$ cat config.mk
export PLATFORM = asap7
export DESIGN_NAME = video_stream_framer
export DESIGN_NICKNAME = d
export VERILOG_FILES = /design/src/rtl/video_stream_framer.sv
export SDC_FILE = /design/constraint.sdc
export NUM_CORES = 1
export LEC_CHECK = 0
export BUFFER_PORTS_ARGS = -buffer_cell BUFx2_ASAP7_75t_R
export CAP_MARGIN = 20
export CORE_AREA = 0.5 0.5 14.3 14.5
export CORNER = BC
export CTS_CLUSTER_SIZE = 20
export DETAILED_ROUTE_END_ITERATION = 16
export DIE_AREA = 0 0 14.8 15
export PLACE_DENSITY = 0.82
export SYNTH_ARGS = -nofsm -noshare
export SYNTH_HDL_FRONTEND = slang
export SYNTH_SLANG_ARGS = --single-unit
$ cat constraint.sdc
# times in ps, capacitances in fF
create_clock -name axi_aclk -period 300 [get_ports axi_aclk]
set_input_delay 30 -clock axi_aclk [delete_from_list [all_inputs] [get_ports axi_aclk]]
set_output_delay 30 -clock axi_aclk [all_outputs]
set_load 0.5 [all_outputs]
$ cat src/rtl/video_stream_framer.sv
// rtl/video_stream_framer.sv - frames a scaled pixel stream into lines (tlast) and frames (tuser)
// Counts pixels against latched geometry, repairs early/late input tlast and flags both.
module video_stream_framer #(
    parameter int DATA_WIDTH = 32,
    parameter int CNT_WIDTH  = 16
) (
    input  logic                  axi_aclk,
    input  logic                  axi_aresetn,
    input  logic                  enable,
    input  logic [CNT_WIDTH-1:0]  cfg_width,
    input  logic [CNT_WIDTH-1:0]  cfg_height,
    input  logic [DATA_WIDTH-1:0] s_axis_tdata_input,
    input  logic                  s_axis_tvalid_input,
    input  logic                  s_axis_tlast_input,
    output logic                  s_axis_tready_input,
    output logic [DATA_WIDTH-1:0] m_axis_tdata_output,
    output logic                  m_axis_tvalid_output,
    output logic                  m_axis_tlast_output,
    output logic                  m_axis_tuser_output,
    input  logic                  m_axis_tready_output,
    output logic                  busy,
    output logic                  frame_done,
    output logic                  err_early_last,
    output logic                  err_late_last,
    output logic                  err_cfg
);

    typedef enum logic [1:0] {
        ST_IDLE   = 2'd0,
        ST_ACTIVE = 2'd1,
        ST_FLUSH  = 2'd2
    } state_t;

    localparam logic [CNT_WIDTH-1:0] CNT_ONE = {{(CNT_WIDTH-1){1'b0}}, 1'b1};

    state_t                state_q;
    logic [CNT_WIDTH-1:0]  width_q;
    logic [CNT_WIDTH-1:0]  height_q;
    logic [CNT_WIDTH-1:0]  x_q;
    logic [CNT_WIDTH-1:0]  y_q;
    logic [DATA_WIDTH-1:0] tdata_q;
    logic                  tvalid_q;
    logic                  tlast_q;
    logic                  tuser_q;
    logic                  enable_q;
    logic                  frame_done_q;
    logic                  err_early_q;
    logic                  err_late_q;
    logic                  err_cfg_q;

    logic x_last;
    logic y_last;
    logic line_end;
    logic s_ready;
    logic accept;
    logic cfg_ok;

    assign x_last   = (x_q == width_q - CNT_ONE);
    assign y_last   = (y_q == height_q - CNT_ONE);
    assign line_end = x_last || s_axis_tlast_input;
    assign cfg_ok   = (cfg_width != '0) && (cfg_height != '0);
    // The output register may be refilled in the same cycle it drains.
    assign s_ready  = (state_q == ST_ACTIVE) && (!tvalid_q || m_axis_tready_output);
    assign accept   = s_ready && s_axis_tvalid_input;

    always_ff @(posedge axi_aclk or negedge axi_aresetn) begin
        if (!axi_aresetn) begin
            state_q      <= ST_IDLE;
            width_q      <= '0;
            height_q     <= '0;
            x_q          <= '0;
            y_q          <= '0;
            tdata_q      <= '0;
            tvalid_q     <= 1'b0;
            tlast_q      <= 1'b0;
            tuser_q      <= 1'b0;
            enable_q     <= 1'b0;
            frame_done_q <= 1'b0;
            err_early_q  <= 1'b0;
            err_late_q   <= 1'b0;
            err_cfg_q    <= 1'b0;
        end else begin
            enable_q     <= enable;
            frame_done_q <= 1'b0;
            err_early_q  <= 1'b0;
            err_late_q   <= 1'b0;
            err_cfg_q    <= 1'b0;
            case (state_q)
                ST_IDLE: begin
                    if (enable) begin
                        if (cfg_ok) begin
                            width_q  <= cfg_width;
                            height_q <= cfg_height;
                            x_q      <= '0;
                            y_q      <= '0;
                            state_q  <= ST_ACTIVE;
                        end else if (!enable_q) begin
                            err_cfg_q <= 1'b1;
                        end
                    end
                end
                ST_ACTIVE: begin
                    if (accept) begin
                        tdata_q     <= s_axis_tdata_input;
                        tvalid_q    <= 1'b1;
                        tuser_q     <= (x_q == '0) && (y_q == '0);
                        tlast_q     <= line_end;
                        err_early_q <= s_axis_tlast_input && !x_last;
                        err_late_q  <= x_last && !s_axis_tlast_input;
                        if (line_end) begin
                            x_q <= '0;
                            if (y_last) begin
                                state_q <= ST_FLUSH;
                            end else begin
                                y_q <= y_q + CNT_ONE;
                            end
                        end else begin
                            x_q <= x_q + CNT_ONE;
                        end
                    end else if (m_axis_tready_output) begin
                        tvalid_q <= 1'b0;
                        tlast_q  <= 1'b0;
                        tuser_q  <= 1'b0;
                    end
                end
                ST_FLUSH: begin
                    if (tvalid_q && m_axis_tready_output) begin
                        tvalid_q     <= 1'b0;
                        tlast_q      <= 1'b0;
                        tuser_q      <= 1'b0;
                        frame_done_q <= 1'b1;
                        state_q      <= ST_IDLE;
                    end
                end
                default: begin
                    state_q <= ST_IDLE;
                end
            endcase
        end
    end

    assign s_axis_tready_input  = s_ready;
    assign m_axis_tdata_output  = tdata_q;
    assign m_axis_tvalid_output = tvalid_q;
    assign m_axis_tlast_output  = tlast_q;
    assign m_axis_tuser_output  = tuser_q;
    assign busy                 = (state_q != ST_IDLE);
    assign frame_done           = frame_done_q;
    assign err_early_last       = err_early_q;
    assign err_late_last        = err_late_q;
    assign err_cfg              = err_cfg_q;

endmodule

# Yosys cells after proc, flatten, opt, wreduce, memory -nomap -nowiden
# Index checks and enable logic that the tools add are counted.
# op_classes
add_sub_neg	4
n_eq_ne	12
n_mux	34
reduce_logical	26
# ops
operator	count
$mux 16	7
$pmux 16 s2	2
$add 16x1->16 const B	2
$eq 16x16->1	2
$logic_not 16->1	2
$reduce_bool 16->1	2
$sub 16x1->16 const B	2
$mux 1	15
$ne 2x2->1 const B	7
$mux 2	6
$reduce_and 6->1	2
$logic_and 1x1->1	7
$pmux 1 s2	3
$pmux 2 s3	1
$reduce_and 3->1	2
$reduce_bool 2->1	3
$reduce_and 4->1	1
$logic_not 1->1	3
$ne 3x3->1 const B	1
$eq 2x1->1 const B	1
$eq 2x2->1 const B	1
$logic_not 2->1	1
$logic_or 1x1->1	2
$reduce_and 2->1	1
# totals
ff_bits	106
in_bits	70
wordCells	90

# Logic depth before layout (Yosys ltp)
# Gate-level depths: netlist of run 1.
# logic_depth
depth_word	6
ltp_mapped	11

# Worst setup path after synthesis of run 1
# No wires, ideal clock.
# synth_path
kind	reg2reg
startpoint	register width_q[1]
endpoint	register y_q[14]
setup_time_ps	14.9
arrival_ps	286.4
required_time_ps	285.1
slack_ps	-1.4
path_stages_with_launch	11
period_less_slack_ps	301.4
path_cell_list	DFFASRHQNx1 > AND4x1 > BUFx6f > AND2x2 > XNOR2x2 > OR4x1 > OR5x1 > AO31x2 > NOR2x1 > BUFx6f > AO32x1
# synth_via
elab_chain_len	5
# synth_rtl
element	line	source
start, declared	37	logic [CNT_WIDTH-1:0] width_q;
start signal, assigned	92	width_q <= cfg_width;
$sub 16x1->16	58	assign x_last = (x_q == width_q - CNT_ONE);
$eq 16x16->1	58	
$logic_or 1x1->1	60	assign line_end = x_last || s_axis_tlast_input;
$ne 2x2->1 (no line)	--	
$reduce_and 6->1 (no line)	--	
end signal, assigned	115	y_q <= y_q + CNT_ONE;
end, declared	40	logic [CNT_WIDTH-1:0] y_q;
# No other way between the ends.
# A chain may end at the register's enable or synchronous reset.

# Worst setup path in the final report of run 1
# layout_path
startpoint	register width_q[2]
endpoint	register y_q[9]
# Same word-level chain as after synthesis.

==> out/metrics.csv, run 1 <==
metric;value;unit
status;complete, no violations;
utilization;63.0;%
crit_chain;AND4x2, AND5x2, AOI22x1, OR5x1, OR5x1, AO31x2, BUFx6f, OR3x1, AO32x1;
track_usage;10.7;%
crit_type;flip-flop to flip-flop;
hp-class;input port to flip-flop;
yosysMostFrequentCell;DFFASRHQNx1;
cts_buffers;9;
synth_top_cell_by_area;DFFASRHQNx1;
fill_cells;912;
worst_path_most_repeated_cell;OR5x1;
cpLargestDelayFamily;simple AND/OR/NAND/NOR gates;
drc;0;
clock_skew;4.75;ps
arrival;341;ps
period_needed;295;ps
via_count;7430;
ys.flop_type;DFFASRHQNx1;
power_density;9420;nW/um^2
path_max_fanout;9;
grt_max_degree;48;
grt_remaining_overflow;0;
crit_required;346;ps
syn-instance-count;674;
critPathMaxStageDelay;46;ps
hold_viol;0;
maxSlewHeadroom;64.4;%
first_global_vias;6627;
cts.path.max_buffers;2;
avgViaCountPerCell;6.75;
postSynthAreaPerCell;0.139;sq um
start_kind;flip-flop;
synth_seq_area_share;42.9;%
placed_area;110;sq um
die_area;222;sq um
synth.top_cell.area_share;42.9;%
die_y;15;um
place.gp.congestion;0.565;
design_area;119;sq um
ir_worst_vdd;0.00363;V
nNetsFinal;1064;
core;189;sq um
ys_warn_count;1;
synthArstFlopShare;100;%
yosysUniqueCellTypes;39;
dr.pass1.iters;4;
cts_tree;built;
ys_top_cells_by_area;DFFASRHQNx1, AO21x1, AND3x1, XNOR2x2, NOR2x1;
clkTransAtPathRegs;25;ps
power.leakage;0.0653;uW
crit_path_end_kind;flip-flop;
cts.root.buffer_cell;BUFx4;
synth_seq_cells;106;
grt_pass1_wl;3110;um
crit_buf_inv;1;
cap_violations;0;
syn_area;93.7;sq um
rows;51;
diodes;0;
final_antenna_net_count;0;
drtIter0Drc;255;
setup_viol;0;
cts.sinks;106;
fin_crit_sh;98.2;%
slew_violations;0;
initial_utilization;49.6;%
tightest_slew;114;ps
die_x;14.8;um
drive_gt1_share;37.2;%
drt_wl_total;1960;um
h-tree-depth;3;
synth_common_cells;DFFASRHQNx1, INVx1, AO21x1, AND3x1, NOR2x1;
syn2layout_area_growth;27.0;%
wl_per_cell;1.78;um
io_buffer_count;110;
max_freq;3390;MHz
ios;111;
slowest_stage;DFFASRHQNx1;
hpwl;1380;um
clkLatencyLatePin;51;ps
-- state kept, by name, indices dropped and copies added (netlist names), 2 cells and up --
name / cells
state_q: 2
height_q: 16
m_axis_tdata_output: 32
width_q: 16
y_q: 16
x_q: 16
-- cells in the final DEF (no fill, tap or decap), drive strengths merged, types with 28 or more instances in the layout --
master / n
AO21: 71
AND2: 29
BUF: 255
NOR2: 44
DFFASRHQN: 106
INV: 83
AND3: 65
NAND2: 30
TIEHI: 106
XNOR2: 28
-- metal layers --
metal	up-vias	global-route usage [%]	wire, um
M1	2875	-	-
M2	3968	27.9	754
M3	558	20.3	928
M4	29	2.27	252
M5	0	2.17	23
M6	0	0	0
M7	-	0	0
-- power breakdown --
part           internal (uW)  leakage (uW)  switching, uW  total, uW
Sequential               445        0.0121           33.1        478
Combinational            168        0.0516            142        310
Clock                    149       0.00165            184        333
Total                    762        0.0653            359       1120
-- stage by stage --
step                hold WS (ps)  std cells  setup slack (ps)  power (uW)  setup TNS, ps
detailed placement          33.8        995              1.55         773              0
floorplan                   13.1        779             0.664         686              0
global placement            33.2        995              5.55         770              0
global route             -0.0621       1101            -0.440        1160         -0.440
CTS                       0.0955       1080              3.91        1120              0
finish                      2.27       1101              5.28        1120              0
-- cell type report --
type / count / area, sq um / area share (%)
multi-input combinational: 449 / 47.0 / 39.5
sequential: 106 / 40.2 / 33.8
clock buffer: 12 / 1.62 / 1.36
tap: 102 / 2.97 / 2.50
tie: 106 / 4.64 / 3.90
inverter: 79 / 3.47 / 2.92
clock inverter: 4 / 0.365 / 0.306
timing repair buffer: 243 / 18.8 / 15.8
-- final timing paths --
kind / from / endpoint / slack, ps / cells past startpoint
setup / recovery: width_q[2] / y_q[9] / 5 / 9
hold / removal: cfg_width[9] / width_q[9] / 2 / 3
setup reg to reg: width_q[2] / y_q[9] / 5 / 9
hold reg to reg: enable_q / err_cfg / 41 / 1
max in group asynchronous: axi_aresetn / m_axis_tdata_output[6] / 227 / 4
min in group asynchronous: axi_aresetn / err_late_last / 9 / 3
-- cell families after synthesis --
logic type | count (synthesis) | synth area share (%)
flip-flops | 106 | 42.9
XOR/XNOR | 42 | 7.19
other | 1 | 0.0467
adder cells (fa/ha/maj) | 1 | 0.140
buffers and inverters | 118 | 7.11
AND/OR/NAND/NOR | 271 | 27.4
AO/OA/AOI/OAI | 135 | 15.2
-- timing repair --
action | in CTS | in global routing
endpoints found under the hold margin | 88 | 13
setup endpoints to repair | 12 | 12
hold buffers | 69 | 13
setup buffers | 0 | 8
resized for setup | 1 | 1
pin swaps | 0 | 1
-- worst min-delay path: cells and delay by family --
family	cells	cell delay, ps
buffers and inverters	2	23
AOI/OAI and AO/OA	1	14
No activity file was read; power rests on OpenSTA's default activity.
==> run 2: changes to the inputs <==
--- a/config.mk
+++ b/config.mk
@@ -9,9 +9,11 @@
 export CAP_MARGIN = 20
 export CORE_AREA = 0.5 0.5 14.3 14.5
 export CORNER = BC
+export CTS_CLUSTER_DIAMETER = 20
 export CTS_CLUSTER_SIZE = 20
 export DETAILED_ROUTE_END_ITERATION = 16
 export DIE_AREA = 0 0 14.8 15
+export GPL_TIMING_DRIVEN = 0
 export PLACE_DENSITY = 0.82
 export SYNTH_ARGS = -nofsm -noshare
 export SYNTH_HDL_FRONTEND = slang
==> run 2 against run 1 <==
  * Highest routed layer unchanged
  * Sequential power fell by 2%
  * Critical path type unchanged
  * Largest power group unchanged
  * Sequential share of layout area fell by 0.60 points
  * Setup slack got worse by 7.1 ps
  * Fmax is 2.4% lower
  * Flip-flop and latch count unchanged
  * Clock skew fell by 0.92 ps
  * Clock power is 9.0% lower
  * The run now ends with negative setup slack unresolved
==> out/metrics.csv, run 2 (synthesized netlist as in run 1, its figures left out) <==
metric;value;unit;change
status;finished with violations;;
violations;negative setup slack;;
path_max_fanout;8;;-1
drive_gt1_share;38.6;%;+1.4 points
power.internal;754;uW;-1.0%
r2r-end;y_q[9];;
hp-class;input port to flip-flop;;
initial_utilization;49.6;%;unchanged
r2r_start;width_q[1];;
power_switching;358;uW;-0.40%
design_area;121;sq um;+1.8%
setup_viol;4;;+4
cts.root.buffer_cell;BUFx4;;
crit_path_end_kind;flip-flop;;
avgViaCountPerCell;6.85;;+1.6%
die_x;14.8;um;unchanged
fin_cells;1124;;+2.1%
core;189;sq um;unchanged
final_cell_mix;BUFx2, DFFASRHQNx1, TIEHIx1;;
fin_crit_sh;101;%;+2.4 points
rsz0062_at_grt;yes;;
arrival;348;ps;+7 ps
grt_max_degree;45;;-6.3%
dr.pass1.iters;6;;+2
hpwl;1420;um;+2.7%
period_needed;302;ps;+7.10 ps
crit_required;346;ps;about the same
via_count;7704;;+3.7%
r2r_cells;10;;+1
drt_wl_total;2040;um;+4.1%
cts.sinks;106;;unchanged
power_frac_seq;42.2;%;-0.4 points
power_density;9180;nW/um^2;-2.6%
max_freq;3310;MHz;-2.4%
power.leakage;0.0673;uW;+3.1%
cts_buffers;9;;unchanged
syn2layout_area_growth;29.3;%;
switching_share;32.2;%;+0.14 points
clockPowerShare;27.2;%;-2.5 points
combPwrFrac;30.6;%;+2.9 points
holdPathStages;3;;unchanged
track_usage;11.2;%;+0.49 points
placed_area;110;sq um;-0.26%
drtIter0Drc;197;;-23%
whs;3.04;ps;+0.773 ps
first_global_vias;6812;;+2.8%
utilization;64.2;%;+1.1 points
grt_pass1_wl;3220;um;+3.6%
io_buffer_count;109;;-0.91%
largest_reg_flops;32;;unchanged
layout_commonest_cell;BUFx2;;
hold_end;height_q[14];;
die_y;15;um;unchanged
drc;0;;unchanged
grt_remaining_overflow;0;;unchanged
cts_tree;built;;
cap_violations;0;;unchanged
min_from;cfg_height[14];;
ios;111;;unchanged
diodes;0;;unchanged
clkLatencyLatePin;51;ps;about the same
hold_viol;0;;unchanged
rows;51;;unchanged
tightest_slew;55.2;ps;-58.8 ps
cts.path.max_buffers;2;;unchanged
start_kind;flip-flop;;
clock_skew;3.83;ps;-0.917 ps
fill_cells;892;;-2.2%
r2r_slack;-2;ps;-7 ps
finalSetupTns;-4.31;ps;-4.31 ps
ir_worst_vdd;0.00318;V;-12%
wl_per_cell;1.81;um;+2.0%
h-tree-depth;3;;unchanged
maxSlewHeadroom;82.8;%;+18 points
dp.cells;992;;-0.30%
slew_violations;0;;unchanged
die_area;222;sq um;unchanged
place.gp.congestion;0.539;;-4.5%
final.setup.worst_slack;-1.82;ps;-7.10 ps
clkTransAtPathRegs;23;ps;-2 ps
nNetsFinal;1087;;+2.2%
final_antenna_net_count;0;;unchanged
crit_type;flip-flop to flip-flop;;
run 2: changes by cell type in the layout (fill, tap and decap cells not counted), moves of 2 or more:
cell / before / now
BUFx12: 3 / 1
BUFx3: 45 / 40
BUFx16f: 0 / 2
BUFx6f: 6 / 8
BUFx4f: 0 / 2
BUFx2: 192 / 216
run 2: per-stage QoR:
stage,worst slack (ps),total power (uW)
2_1_floorplan,0.664,686
3_3_place_gp,-18.5,766
3_5_place_dp,-20.0,771
4_1_cts,0.694,1100
5_1_grt,-7.41,1150
6_report,-1.82,1110
run 2: worst max-delay path, cell delays in order (launching register included):
cell         delay (ps)
DFFASRHQNx1          46
AND4x1               19
BUFx6f               16
AND5x2               24
OA211x2              29
OR5x1                29
OR5x1                41
AO31x2               29
BUFx6f               19
OR3x1                20
AO32x1               22
run 2: power by group through the flow:
stage / combinational, uW / clock [uW] / sequential, uW
2_1_floorplan: 201 / 0 / 485
3_3_place_gp: 274 / 0 / 491
3_5_place_dp: 281 / 0 / 489
4_1_cts: 322 / 305 / 471
5_1_grt: 355 / 322 / 472
6_report: 340 / 303 / 470
run 2: final cells by class:
| class | instances | area [sq um] | area share (%) |
|---|---|---|---|
| buffer | 38 | 3.37 | 2.78 |
| clock buffer | 13 | 1.47 | 1.22 |
| clock inverter | 3 | 0.262 | 0.217 |
| inverter | 79 | 3.48 | 2.88 |
| multi-input combinational | 449 | 47.0 | 38.8 |
| sequential | 106 | 40.2 | 33.2 |
| tap | 102 | 2.97 | 2.45 |
| tie | 106 | 4.64 | 3.83 |
| timing repair buffer | 228 | 17.8 | 14.7 |
run 2: worst max path at each step:
stage                    start  endpoint  slack (ps)  cells after the start
floorplan           width_q[1]    y_q[8]         0.7                     10
global placement    width_q[1]    x_q[6]         -19                     10
detailed placement  width_q[1]   x_q[13]         -20                     10
CTS                 width_q[0]    x_q[9]         0.7                     11
global route        width_q[3]    y_q[9]          -7                     10
finish              width_q[1]    y_q[9]          -2                     10
run 2: metal layers:
metal	vias up	global-route usage [%]	wire length (um)
M1	2921	-	-
M2	4154	28.1	739
M3	589	22.3	995
M4	40	1.87	269
M5	0	2.43	35
M6	0	0	0
M7	-	0	0
run 2: repair_timing:
item / in CTS / in global routing
gates resized for setup: 14 / 3
hold buffers: 71 / 9
cloned: 1 / 0
pin swaps: 9 / 10
setup endpoints to repair: 29 / 36
setup buffers: 26 / 10
hold endpoints to repair: 88 / 9
